File: config.mk
export PLATFORM = asap7
export DESIGN_NAME = move_paddle_array
export DESIGN_NICKNAME = d
export VERILOG_FILES = /design/src/rtl/move_paddle_array.sv
export SDC_FILE = /design/constraint.sdc
export NUM_CORES = 1
export LEC_CHECK = 0
export BUFFER_PORTS_ARGS = -buffer_cell BUFx3_ASAP7_75t_R
export CAP_MARGIN = 25
export CORE_MARGIN = 1.5
export CORE_UTILIZATION = 54
export CORNER = WC
export DETAILED_ROUTE_END_ITERATION = 8
export PLACE_DENSITY = 0.79
export SLEW_MARGIN = 40
export SYNTH_ARGS = -nofsm -noshare
export SYNTH_HDL_FRONTEND = slang
export SYNTH_SLANG_ARGS = --single-unit
File: constraint.sdc
# times in ps, capacitances in fF
create_clock -name clock -period 807 [get_ports clock]
set_input_delay 80.7 -clock clock [delete_from_list [all_inputs] [get_ports clock]]
set_output_delay 80.7 -clock clock [all_outputs]
set_load 3 [all_outputs]
File: src/rtl/move_paddle_array.sv
// Multi-paddle Y position controller with a step prescaler,
// hold-to-accelerate, clamped limits, and freeze and recentre controls.
module move_paddle_array #(
  parameter int NUM_PADDLES = 2,
  parameter int X_WIDTH     = 8,
  parameter int Y_WIDTH     = 9,
  parameter logic [NUM_PADDLES*X_WIDTH-1:0] X_POSITIONS = {8'd150, 8'd10},
  parameter int Y_MIN       = 185,
  parameter int Y_MAX       = 305,
  parameter int Y_RESET     = 240,
  parameter int STEP_DIV    = 4,
  parameter int ACCEL_STEPS = 8,
  parameter int FAST_STEP   = 4
) (
  input  logic                           clock,
  input  logic                           reset,
  input  logic [2*NUM_PADDLES-1:0]       button,
  input  logic                           freeze,
  input  logic                           recentre,
  output logic [NUM_PADDLES*X_WIDTH-1:0] paddleXValue,
  output logic [NUM_PADDLES*Y_WIDTH-1:0] paddleYValue,
  output logic [NUM_PADDLES-1:0]         atTop,
  output logic [NUM_PADDLES-1:0]         atBottom
);

  typedef enum logic [1:0] {IDLE, SLOW, FAST} state_t;

  localparam int PW = (STEP_DIV > 1) ? $clog2(STEP_DIV) : 1;
  localparam int CW = $clog2(ACCEL_STEPS + 2);
  localparam int YW = Y_WIDTH + 1;

  assign paddleXValue = X_POSITIONS;

  for (genvar i = 0; i < NUM_PADDLES; i++) begin : gChan
    state_t             stateQ, stateD;
    logic               dirQ, dirD;
    logic [PW-1:0]      prescQ, prescD;
    logic [CW-1:0]      cntQ, cntD;
    logic [Y_WIDTH-1:0] yQ, yD;
    logic               topQ, botQ;
    logic               up, dn, press, stepEn;
    logic [YW-1:0]      stepSize, yExt, yNext;

    assign up    = ~button[2*i+1] & button[2*i];
    assign dn    = button[2*i+1] & ~button[2*i];
    assign press = up | dn;
    assign yExt  = {1'b0, yQ};

    always_comb begin
      stateD   = stateQ;
      dirD     = dirQ;
      prescD   = prescQ;
      cntD     = cntQ;
      stepEn   = 1'b0;
      stepSize = YW'(1);
      if (press && (stateQ == IDLE || up != dirQ)) begin
        // fresh press or reversal: immediate single-pixel step
        stepEn = 1'b1;
        dirD   = up;
        prescD = '0;
        cntD   = CW'(1);
        stateD = (ACCEL_STEPS == 1) ? FAST : SLOW;
      end else if (stateQ != IDLE) begin
        if (!press) begin
          stateD = IDLE;
          prescD = '0;
          cntD   = '0;
        end else if (prescQ == PW'(STEP_DIV - 1)) begin
          stepEn = 1'b1;
          prescD = '0;
          if (stateQ == FAST) begin
            stepSize = YW'(FAST_STEP);
          end else if (ACCEL_STEPS != 0) begin
            cntD = cntQ + 1'b1;
            if (cntD == CW'(ACCEL_STEPS)) stateD = FAST;
          end
        end else begin
          prescD = prescQ + 1'b1;
        end
      end
    end

    always_comb begin
      if (dirD) begin
        if (yExt < stepSize + YW'(Y_MIN)) yNext = YW'(Y_MIN);
        else yNext = yExt - stepSize;
      end else begin
        if (yExt + stepSize > YW'(Y_MAX)) yNext = YW'(Y_MAX);
        else yNext = yExt + stepSize;
      end
      yD = stepEn ? yNext[Y_WIDTH-1:0] : yQ;
    end

    always_ff @(posedge clock or posedge reset) begin
      if (reset) begin
        stateQ <= IDLE;
        dirQ   <= 1'b0;
        prescQ <= '0;
        cntQ   <= '0;
        yQ     <= Y_WIDTH'(Y_RESET);
        topQ   <= 1'b0;
        botQ   <= 1'b0;
      end else if (recentre) begin
        stateQ <= IDLE;
        dirQ   <= 1'b0;
        prescQ <= '0;
        cntQ   <= '0;
        yQ     <= Y_WIDTH'(Y_RESET);
        topQ   <= 1'b0;
        botQ   <= 1'b0;
      end else if (!freeze) begin
        stateQ <= stateD;
        dirQ   <= dirD;
        prescQ <= prescD;
        cntQ   <= cntD;
        yQ     <= yD;
        topQ   <= (yD == Y_WIDTH'(Y_MIN));
        botQ   <= (yD == Y_WIDTH'(Y_MAX));
      end
    end

    assign paddleYValue[i*Y_WIDTH +: Y_WIDTH] = yQ;
    assign atTop[i]    = topQ;
    assign atBottom[i] = botQ;
  end

endmodule

Word-level counts from Yosys, hierarchy flattened
Index checks and enable logic that the tools add are counted.
{ "word_totals": {"reg_bits": 40} }
{ "op_classes": {"n_reduce_logical": 16, "bitwise_logic": 10, "order_cmp": 4, "add_sub_neg": 10, "n_mux": 86, "eq_ne": 19} }
{ "ops": {"columns": ["op", "count"], "rows": [
  ["$mux 9", 12],
  ["$mux 2", 28],
  ["$mux 4", 14],
  ["$mux 3", 10],
  ["$mux 1", 22],
  ["$add 10x8->10 const B", 2],
  ["$add 9x3->10", 2],
  ["$gt 10x9->1 const B", 2],
  ["$lt 9x10->1", 2],
  ["$eq 9x8->1 const B", 2],
  ["$eq 9x9->1 const B", 2],
  ["$sub 9x3->9", 2],
  ["$ne 4x2->1 const B", 4],
  ["$reduce_and 5->1", 2],
  ["$add 4x1->4 const B", 2],
  ["$eq 2x2->1 const B", 4],
  ["$eq 4x4->1 const B", 2],
  ["$ne 4x4->1 const B", 2],
  ["$reduce_and 4->1", 2],
  ["$reduce_bool 3->1", 2],
  ["$add 2x1->2 const B", 2],
  ["$and 1x1->1", 4],
  ["$logic_not 2->1", 2],
  ["$not 1->1", 4],
  ["7 further kinds", 13]
]} }

Depth between registers and ports, before layout
Gate-level depths: netlist of the first run.
{ "depth": {"ltp_word": 14, "ltp_mapped": 16} }

Least setup slack after synthesis of the first run
Ideal clock, no wire load.
{ "synth_timing": {"path_type": "register to register", "start": "register gChan[0].stateQ[1]", "end": "register gChan[0].botQ", "arrival_time_ps": 778.2, "setup_slack_ps": -4.2, "setup_ps": 33.0, "stages_incl_launch_ff": 15, "path_cell_list": "DFFASRHQNx1 -> OR5x1 -> AOI211x1 -> INVx4 -> FAx1 -> AND3x1 -> AND3x1 -> XNOR2x2 -> AO21x1 -> AND3x1 -> OR2x2 -> AOI221x1 -> AND5x1 -> AO32x1 -> BUFx3"} }
{ "synth_between": {"elab_chain_cells": 14, "word_cells_on_any_way": 25} }
{ "synth_rtl": {"columns": ["item", "line", "source"], "rows": [
  ["from (decl)", "35", "state_t stateQ, stateD;"],
  ["from (signal assigned)", "112", "stateQ <= stateD;"],
  ["$eq 2x2->1", "71", "if (stateQ == FAST) begin"],
  ["$mux 3", "71", null],
  ["$mux 3", "68", "end else if (prescQ == PW'(STEP_DIV - 1)) begin"],
  ["$mux 3", "64", "if (!press) begin"],
  ["$mux 3", "63", "end else if (stateQ != IDLE) begin"],
  ["$mux 3", "56", "if (press && (stateQ == IDLE || up != dirQ)) begin"],
  ["$add 10x8->10 / $add 9x3->10 (equally long branches)", "85, 89", null],
  ["$lt 9x10->1 / $gt 10x9->1 (equally long branches)", "85, 88", null],
  ["$mux 9, on equally long branches", "85, 88", null],
  ["$mux 9", "84", "if (dirD) begin"],
  ["$mux 9 (*)", "91", "yD = stepEn ? yNext[Y_WIDTH-1:0] : yQ;"],
  ["$eq 9x9->1 (*)", "118", "botQ <= (yD == Y_WIDTH'(Y_MAX));"],
  ["$mux 1 (*)", "111", "end else if (!freeze) begin"],
  ["$mux 1 (*)", "103", "end else if (recentre) begin"],
  ["to (signal assigned)", "118", null],
  ["to (decl)", "40", "logic topQ, botQ;"]
]} }
Mark *: on every way between the ends. The rest lies on a longest branch, timed or not. The select of a mux whose other input is x is not followed.
A chain may end at the register's enable or synchronous reset.

Worst setup path after layout of the first run
Same ends and word-level chain as after synthesis.

==> impl_metrics.py, run 1 <==
metrics = {
    "run_status": {
        "run_status": "completed",
    },
    "yosys": {
        "mappedNetlistArea_um2": 57.1,
        "synth.area.top_cells": "DFFASRHQNx1 (27%), AO21x1 (7.4%), BUFx2 (5.7%)",
        "yosys_warnings": 1,
        "yosys.area.top_type_share": 0.266,
        "synthesis_stage_register_bit_count": 40,
        "avgSynthCellArea_um2": 0.121,
        "postSynthCellCount": 472,
        "ys_types": 44,
        "synth_top_cell_by_area": "DFFASRHQNx1",
        "yosysSeqAreaShare": 0.266,
    },
    "setup_path": {
        "rr_startpoint": "gChan[0].stateQ[1]$_DFFE_PP0P_",
        "crit_required_ps": 859,
        "startpoint_type": "flop",
        "worst-path-max-fanout": 10,
        "cp_data_arrival_time_ps": 811,
        "rrSetupSlack_ps": 48,
        "worst_r2r_path_depth": 13,
        "critical_path.endpoint_type": "flop",
        "reg2reg_to": "gChan[0].botQ$_DFFE_PP0P_",
        "setup.worst_path.class": "flop to flop",
    },
    "clocking": {
        "post_cts_resize_count": 0,
        "clock-root-buffer": "BUFx2",
        "ctsHtreeMaxLevel": 2,
        "cts_hold_buf": 0,
        "cts_inserted_buffers": 5,
        "clkSlewWorstSetupHoldPaths_ps": 54,
        "cts_tree": "done",
        "clock_tree_sinks": 40,
        "source_to_sink_clock_delay_at_the_later_pin_of_the_worst_skew_pair_ps": 79,
        "post-cts-setup-buffers": 0,
        "clockBufferDepth": 2,
    },
    "timing": {
        "hold_violations": 0,
        "clock-skew-final_ps": 7.75,
        "grt_setup_unrepaired": "false",
        "setup_tns_ps": 0,
        "worst_pin_slew_ps": 185,
        "final-setup-viol-count": 0,
        "final_period_utilization": 0.940,
        "fin_crit_ps": 759,
        "timing_max_transition_violations_final": 0,
        "fmax_mhz": 1320,
        "relative_slew_slack": 0.422,
    },
    "pwr": {
        "cellPowerDensity_nw_per_um2": 2160,
        "comb_power_share": 0.462,
        "netSwitchingPower_mw": 0.0567,
        "p_clk_frac": 0.181,
        "internal_power_mw": 0.0760,
        "static-leakage-power_nw": 690,
        "power.ir.vdd_worst_uv": 1050,
        "sequentialPowerShare": 0.357,
        "netSwitchingFraction": 0.425,
    },
    "placement": {
        "dp.final_hpwl_um": 960,
        "placedInstanceArea_um2": 60.7,
        "place_congestion": 0.606,
        "placement.io_buffers": 29,
    },
    "floorplan": {
        "chipWidth_um": 13.3,
        "die_h_um": 13.3,
        "die_outline_area_um2": 176,
        "rows": 37,
        "design.portCount": 46,
        "initial_utilization": 0.557,
        "core_um2": 102,
    },
    "final_layout": {
        "area.growth.synth_to_final_pct": 8.38,
        "nFillCells": 569,
        "layout.cells.most_common": "INVx1",
        "layout-drive-gt1-share": 0.301,
        "insertedDiodeCount": 0,
        "final-seq-area_um2": 15.2,
        "layout.nets": 531,
        "design_area_um2": 61.9,
        "multi_input_comb_area_um2": 35.3,
        "final_cell_mix": "INVx1 (50), AO21x1 (48), TIEHIx1 (46)",
    },
    "grt": {
        "global_route_wire_length_before_repair_mm": 1.96,
        "vias_in_the_first_global_route": 4053,
        "grt_start_max_net_pins": 26,
        "grt-ovfl-total": 0,
        "track_usage": 0.0814,
    },
    "drt": {
        "route.detailed.drc": 0,
        "avgRoutedWirePerCell_um": 2.01,
        "post_drt_via_cell_ratio": 7.54,
        "firstDrtPassIters": 6,
        "ant_nets": 0,
        "routed_wire_length_mm": 1.20,
        "dr_total_vias": 4492,
        "first_iter_violations": 166,
    },
    "job": {
        "max_cap_viol_count": 0,
    },
    "min_path": {
        "min_path_type": "input port to async pin",
    },
}
## state kept, by name, indices dropped and copies added, names as in the netlist
| name | flops |
|---|---|
| gChan.botQ | 2 |
| gChan.cntQ | 8 |
| gChan.dirQ | 2 |
| gChan.prescQ | 4 |
| gChan.stateQ | 4 |
| gChan.topQ | 2 |
| gChan.yQ | 18 |
## kinds of logic after synthesis
logic type	Yosys count	synth area share
other	2	0.00153
DFF	40	0.266
and+or+nand+nor	130	0.213
AOI/OAI and AO/OA	174	0.353
buffers and inverters	108	0.116
xor gates and xnor gates	13	0.0370
adders and majority gates	5	0.0140
## critical path: stages, from the launching register on
cell	delay (ps)
DFFASRHQNx1	128
OR5x1	84
AOI211x1	47
INVx4	36
FAx1	47
AND3x2	60
AND3x1	42
XNOR2x2	55
AO21x1	34
AND3x1	26
OR2x2	37
AOI221x1	31
AND5x1	66
AO32x1	38
## Yosys cell counts
library cell,count
OA211x2,10
OR5x1,3
AND2x2,24
DFFASRHQNx1,40
BUFx3,9
INVx5,1
NAND2x2,1
AND5x2,1
AND4x1,8
NOR2x1,17
AOI21x1,12
AND4x2,1
OR3x1,17
TIEHIx1,1
NAND2x1,21
AOI22x1,6
BUFx2,45
OR4x1,8
FAx1,2
OAI21x1,20
OR2x2,8
INVx1,51
XNOR2x2,9
INVx4,1
XOR2x2,2
OAI22x1,7
OR4x2,1
AO21x1,48
XNOR2x1,2
TIELOx1,1
AOI221x1,2
AO22x1,7
AND5x1,5
MAJx2,3
AOI211x1,6
OA21x2,28
AO21x2,4
AO211x2,2
OA31x2,2
AO32x1,10
AO221x1,4
OA22x2,6
BUFx4f,1
AND3x1,15
## through the flow
| step | hold WS (ps) | power (mW) | worst slack [ps] | instances | utilization |
|---|---|---|---|---|---|
| after global routing | 11.4 | 0.139 | 25.8 | 596 | 0.604 |
| after floorplan | 79.0 | 0.103 | 1.00 | 526 | - |
| after global placement | 81.1 | 0.108 | 52.2 | 584 | 0.592 |
| final | 13.2 | 0.133 | 48.1 | 596 | 0.604 |
| after CTS | 11.7 | 0.132 | 50.8 | 592 | 0.599 |
| after detailed placement | 82.7 | 0.109 | 32.3 | 584 | 0.592 |
## area by class of cell
cell class,count,share of cell area
clock buffers,8,0.0111
inverters,53,0.0393
multi-input cells,322,0.570
flip-flops and latches,40,0.245
well taps,74,0.0349
tie cells,56,0.0396
repair buffers,43,0.0603
## worst max path at each step
stage	start	end	slack, ps
final	gChan[0].stateQ[1]$_DFFE_PP0P_	gChan[0].botQ$_DFFE_PP0P_	48
after global routing	gChan[0].prescQ[0]$_DFFE_PP0P_	gChan[0].botQ$_DFFE_PP0P_	26
after CTS	gChan[0].stateQ[1]$_DFFE_PP0P_	gChan[0].botQ$_DFFE_PP0P_	51
after detailed placement	button[0]	gChan[0].botQ$_DFFE_PP0P_	32
after global placement	button[0]	gChan[0].botQ$_DFFE_PP0P_	52
after floorplan	gChan[0].stateQ[1]$_DFFE_PP0P_	gChan[0].botQ$_DFFE_PP0P_	1
## power by group through the flow
stage | Combinational (mW) | Sequential, mW | Clock (mW)
2_1_floorplan | 0.0595 | 0.0438 | 0
3_3_place_gp | 0.0594 | 0.0483 | 0
3_5_place_dp | 0.0603 | 0.0485 | 0
4_1_cts | 0.0604 | 0.0475 | 0.0245
5_1_grt | 0.0648 | 0.0483 | 0.0258
6_report | 0.0616 | 0.0476 | 0.0242
## metal layers
layer,wire (um),GRT usage,up-vias
M1,-,-,1690
M5,31,0.0144,0
M7,0,0,-
M3,622,0.174,357
M4,139,0.0189,39
M6,0,0,0
M2,403,0.187,2406
No activity file was read; power rests on OpenSTA's default activity.
==> inputs of run 2 (changes only) <==
--- a/config.mk
+++ b/config.mk
@@ -12,6 +12,7 @@
 export CORNER = WC
 export DETAILED_ROUTE_END_ITERATION = 8
 export PLACE_DENSITY = 0.79
+export REMOVE_ABC_BUFFERS = 1
 export SLEW_MARGIN = 40
 export SYNTH_ARGS = -nofsm -noshare
 export SYNTH_HDL_FRONTEND = slang
==> impl_metrics.py, run 2 (synthesized netlist as in run 1, its figures left out) <==
metrics = {
    "setup_path": {
        "worst-path-max-fanout": 10,
        "cp_data_arrival_time_ps": 819,
        "startpoint_type": "flop",
        "rr_startpoint": "gChan[0].stateQ[1]$_DFFE_PP0P_",
        "crit_required_ps": 860,
        "setup.worst_path.class": "flop to flop",
        "worst_r2r_path_depth": 13,
        "critical_path_source": "gChan[0].stateQ[1]$_DFFE_PP0P_",
        "critical_path.endpoint_type": "flop",
        "rrSetupSlack_ps": 41,
        "last_element_of_the_critical_path": "gChan[0].botQ$_DFFE_PP0P_",
        "reg2reg_to": "gChan[0].botQ$_DFFE_PP0P_",
    },
    "pwr": {
        "power.ir.vdd_worst_uv": 891,
        "static-leakage-power_nw": 691,
        "cellPowerDensity_nw_per_um2": 2160,
        "fin_total_pwr_mw": 0.134,
    },
    "floorplan": {
        "die_outline_area_um2": 176,
        "design.portCount": 46,
        "die_h_um": 13.3,
        "core_um2": 102,
        "initial_utilization": 0.557,
        "rows": 37,
        "chipWidth_um": 13.3,
    },
    "drt": {
        "post_drt_via_cell_ratio": 7.76,
        "firstDrtPassIters": 4,
        "first_iter_violations": 98,
        "avgRoutedWirePerCell_um": 2.02,
        "ant_nets": 0,
        "route.detailed.drc": 0,
        "dr_total_vias": 4641,
        "routed_wire_length_mm": 1.21,
    },
    "timing": {
        "timing_max_transition_violations_final": 0,
        "final_period_utilization": 0.950,
        "setup_tns_ps": 0,
        "final-setup-viol-count": 0,
        "clock-skew-final_ps": 8.98,
        "relative_slew_slack": 0.580,
        "fmax_mhz": 1300,
        "fin_crit_ps": 766,
        "hold_violations": 0,
        "worst_pin_slew_ps": 134,
        "grt_setup_unrepaired": "false",
    },
    "min_path": {
        "min_path_type": "input port to async pin",
    },
    "final_layout": {
        "nFillCells": 535,
        "layout.nets": 533,
        "largest_reg_flops": 18,
        "top_regs": "gChan.yQ: 18 flops, gChan.cntQ: 8 flops",
        "area.growth.synth_to_final_pct": 8.68,
        "insertedDiodeCount": 0,
        "layout.cells.most_common": "INVx1",
        "registers.top_by_ff_count": "gChan.yQ",
        "layout.core_utilization": 0.605,
        "layout-drive-gt1-share": 0.302,
        "final_cell_mix": "INVx1 (50), AO21x1 (48), TIEHIx1 (46)",
    },
    "clocking": {
        "clockBufferDepth": 2,
        "cts_tree": "done",
        "clock_tree_sinks": 40,
        "ctsHtreeMaxLevel": 2,
        "clock-root-buffer": "BUFx2",
        "cts_inserted_buffers": 5,
        "clkSlewWorstSetupHoldPaths_ps": 59,
        "source_to_sink_clock_delay_at_the_later_pin_of_the_worst_skew_pair_ps": 81,
    },
    "grt": {
        "global_route.peak_usage_layer": "M2",
        "global_route_wire_length_before_repair_mm": 1.96,
        "grt_start_max_net_pins": 28,
        "globalRoutem3Util": 0.172,
        "grt-ovfl-total": 0,
        "vias_in_the_first_global_route": 4067,
        "grt.m2_usage": 0.190,
        "globalRoutem4Util": 0.0191,
        "track_usage": 0.0814,
    },
    "placement": {
        "dp.final_hpwl_um": 945,
        "placement.io_buffers": 29,
        "place_congestion": 0.571,
    },
    "job": {
        "max_cap_viol_count": 0,
    },
    "run_status": {
        "run_status": "completed",
    },
}
-- run 2: changes by cell type in the layout (fill, tap and decap cells not counted), sizes merged --
cell / change
BUF: +1
INV: +1
-- run 2: what timing repair did --
| item | in CTS | in global routing |
|---|---|---|
| hold buffers | 0 | 1 |
| hold endpoints to repair | 0 | 5 |
| setup buffers | 0 | 0 |
| gates resized for setup | 0 | 0 |
-- run 2: per-layer routing --
metal	vias to the layer above	wire length, um	share of wire
M2	2519	417	0.35
M3	385	621	0.51
M1	1693	-	-
M7	-	0	0
M5	0	27	0.022
M4	44	141	0.12
M6	0	0	0
-- run 2: metrics by stage --
stage / instances / cell area (um^2) / setup WS [ps] / hold WS [ps]
after floorplan: 471 / 55.3 / 17.1 / 79.0
after global placement: 583 / 60.6 / 43.3 / 80.6
after detailed placement: 583 / 60.6 / 26.7 / 83.6
after CTS: 591 / 61.3 / 44.1 / 31.1
after global routing: 598 / 62.1 / 9.99 / 11.2
final: 598 / 62.1 / 40.7 / 20.0
-- run 2: area by class of cell --
| class | instances | area, um^2 | area share |
|---|---|---|---|
| multi-input cells | 322 | 35.2 | 0.568 |
| flip-flops and latches | 40 | 15.2 | 0.244 |
| repair buffers | 45 | 3.91 | 0.0630 |
| tie cells | 56 | 2.45 | 0.0395 |
| inverters | 53 | 2.43 | 0.0392 |
| well taps | 74 | 2.16 | 0.0348 |
| clock buffers | 7 | 0.612 | 0.00987 |
| clock inverters | 1 | 0.0875 | 0.00141 |
-- run 2: power by group --
group / switching, mW / internal [mW]
Sequential: 0.00866 / 0.0389
Clock: 0.0148 / 0.00967
Combinational: 0.0342 / 0.0272
Total: 0.0576 / 0.0757
-- run 2: critical path, cell delays in order (launching register included) --
cell,delay [ps]
DFFASRHQNx1,128
OR5x1,80
AOI211x1,47
INVx4,37
FAx1,50
AND3x1,60
AND3x1,44
XNOR2x2,55
AO21x1,33
AND3x1,25
OR2x2,36
AOI221x1,32
AND5x1,68
AO32x1,38
-- run 2: how the worst min path moves through the flow --
stage / start / end / slack, ps / depth (start not counted)
after floorplan: gChan[0].cntQ[3]$_DFFE_PP0P_ / gChan[0].cntQ[3]$_DFFE_PP0P_ / 79 / 1
after global placement: gChan[0].cntQ[3]$_DFFE_PP0P_ / gChan[0].cntQ[3]$_DFFE_PP0P_ / 81 / 1
after detailed placement: gChan[1].cntQ[3]$_DFFE_PP0P_ / gChan[1].cntQ[3]$_DFFE_PP0P_ / 84 / 1
after CTS: reset / gChan[1].cntQ[3]$_DFFE_PP0P_ / 31 / 2
after global routing: reset / gChan[1].cntQ[3]$_DFFE_PP0P_ / 11 / 3
final: reset / gChan[1].cntQ[0]$_DFFE_PP0P_ / 20 / 3
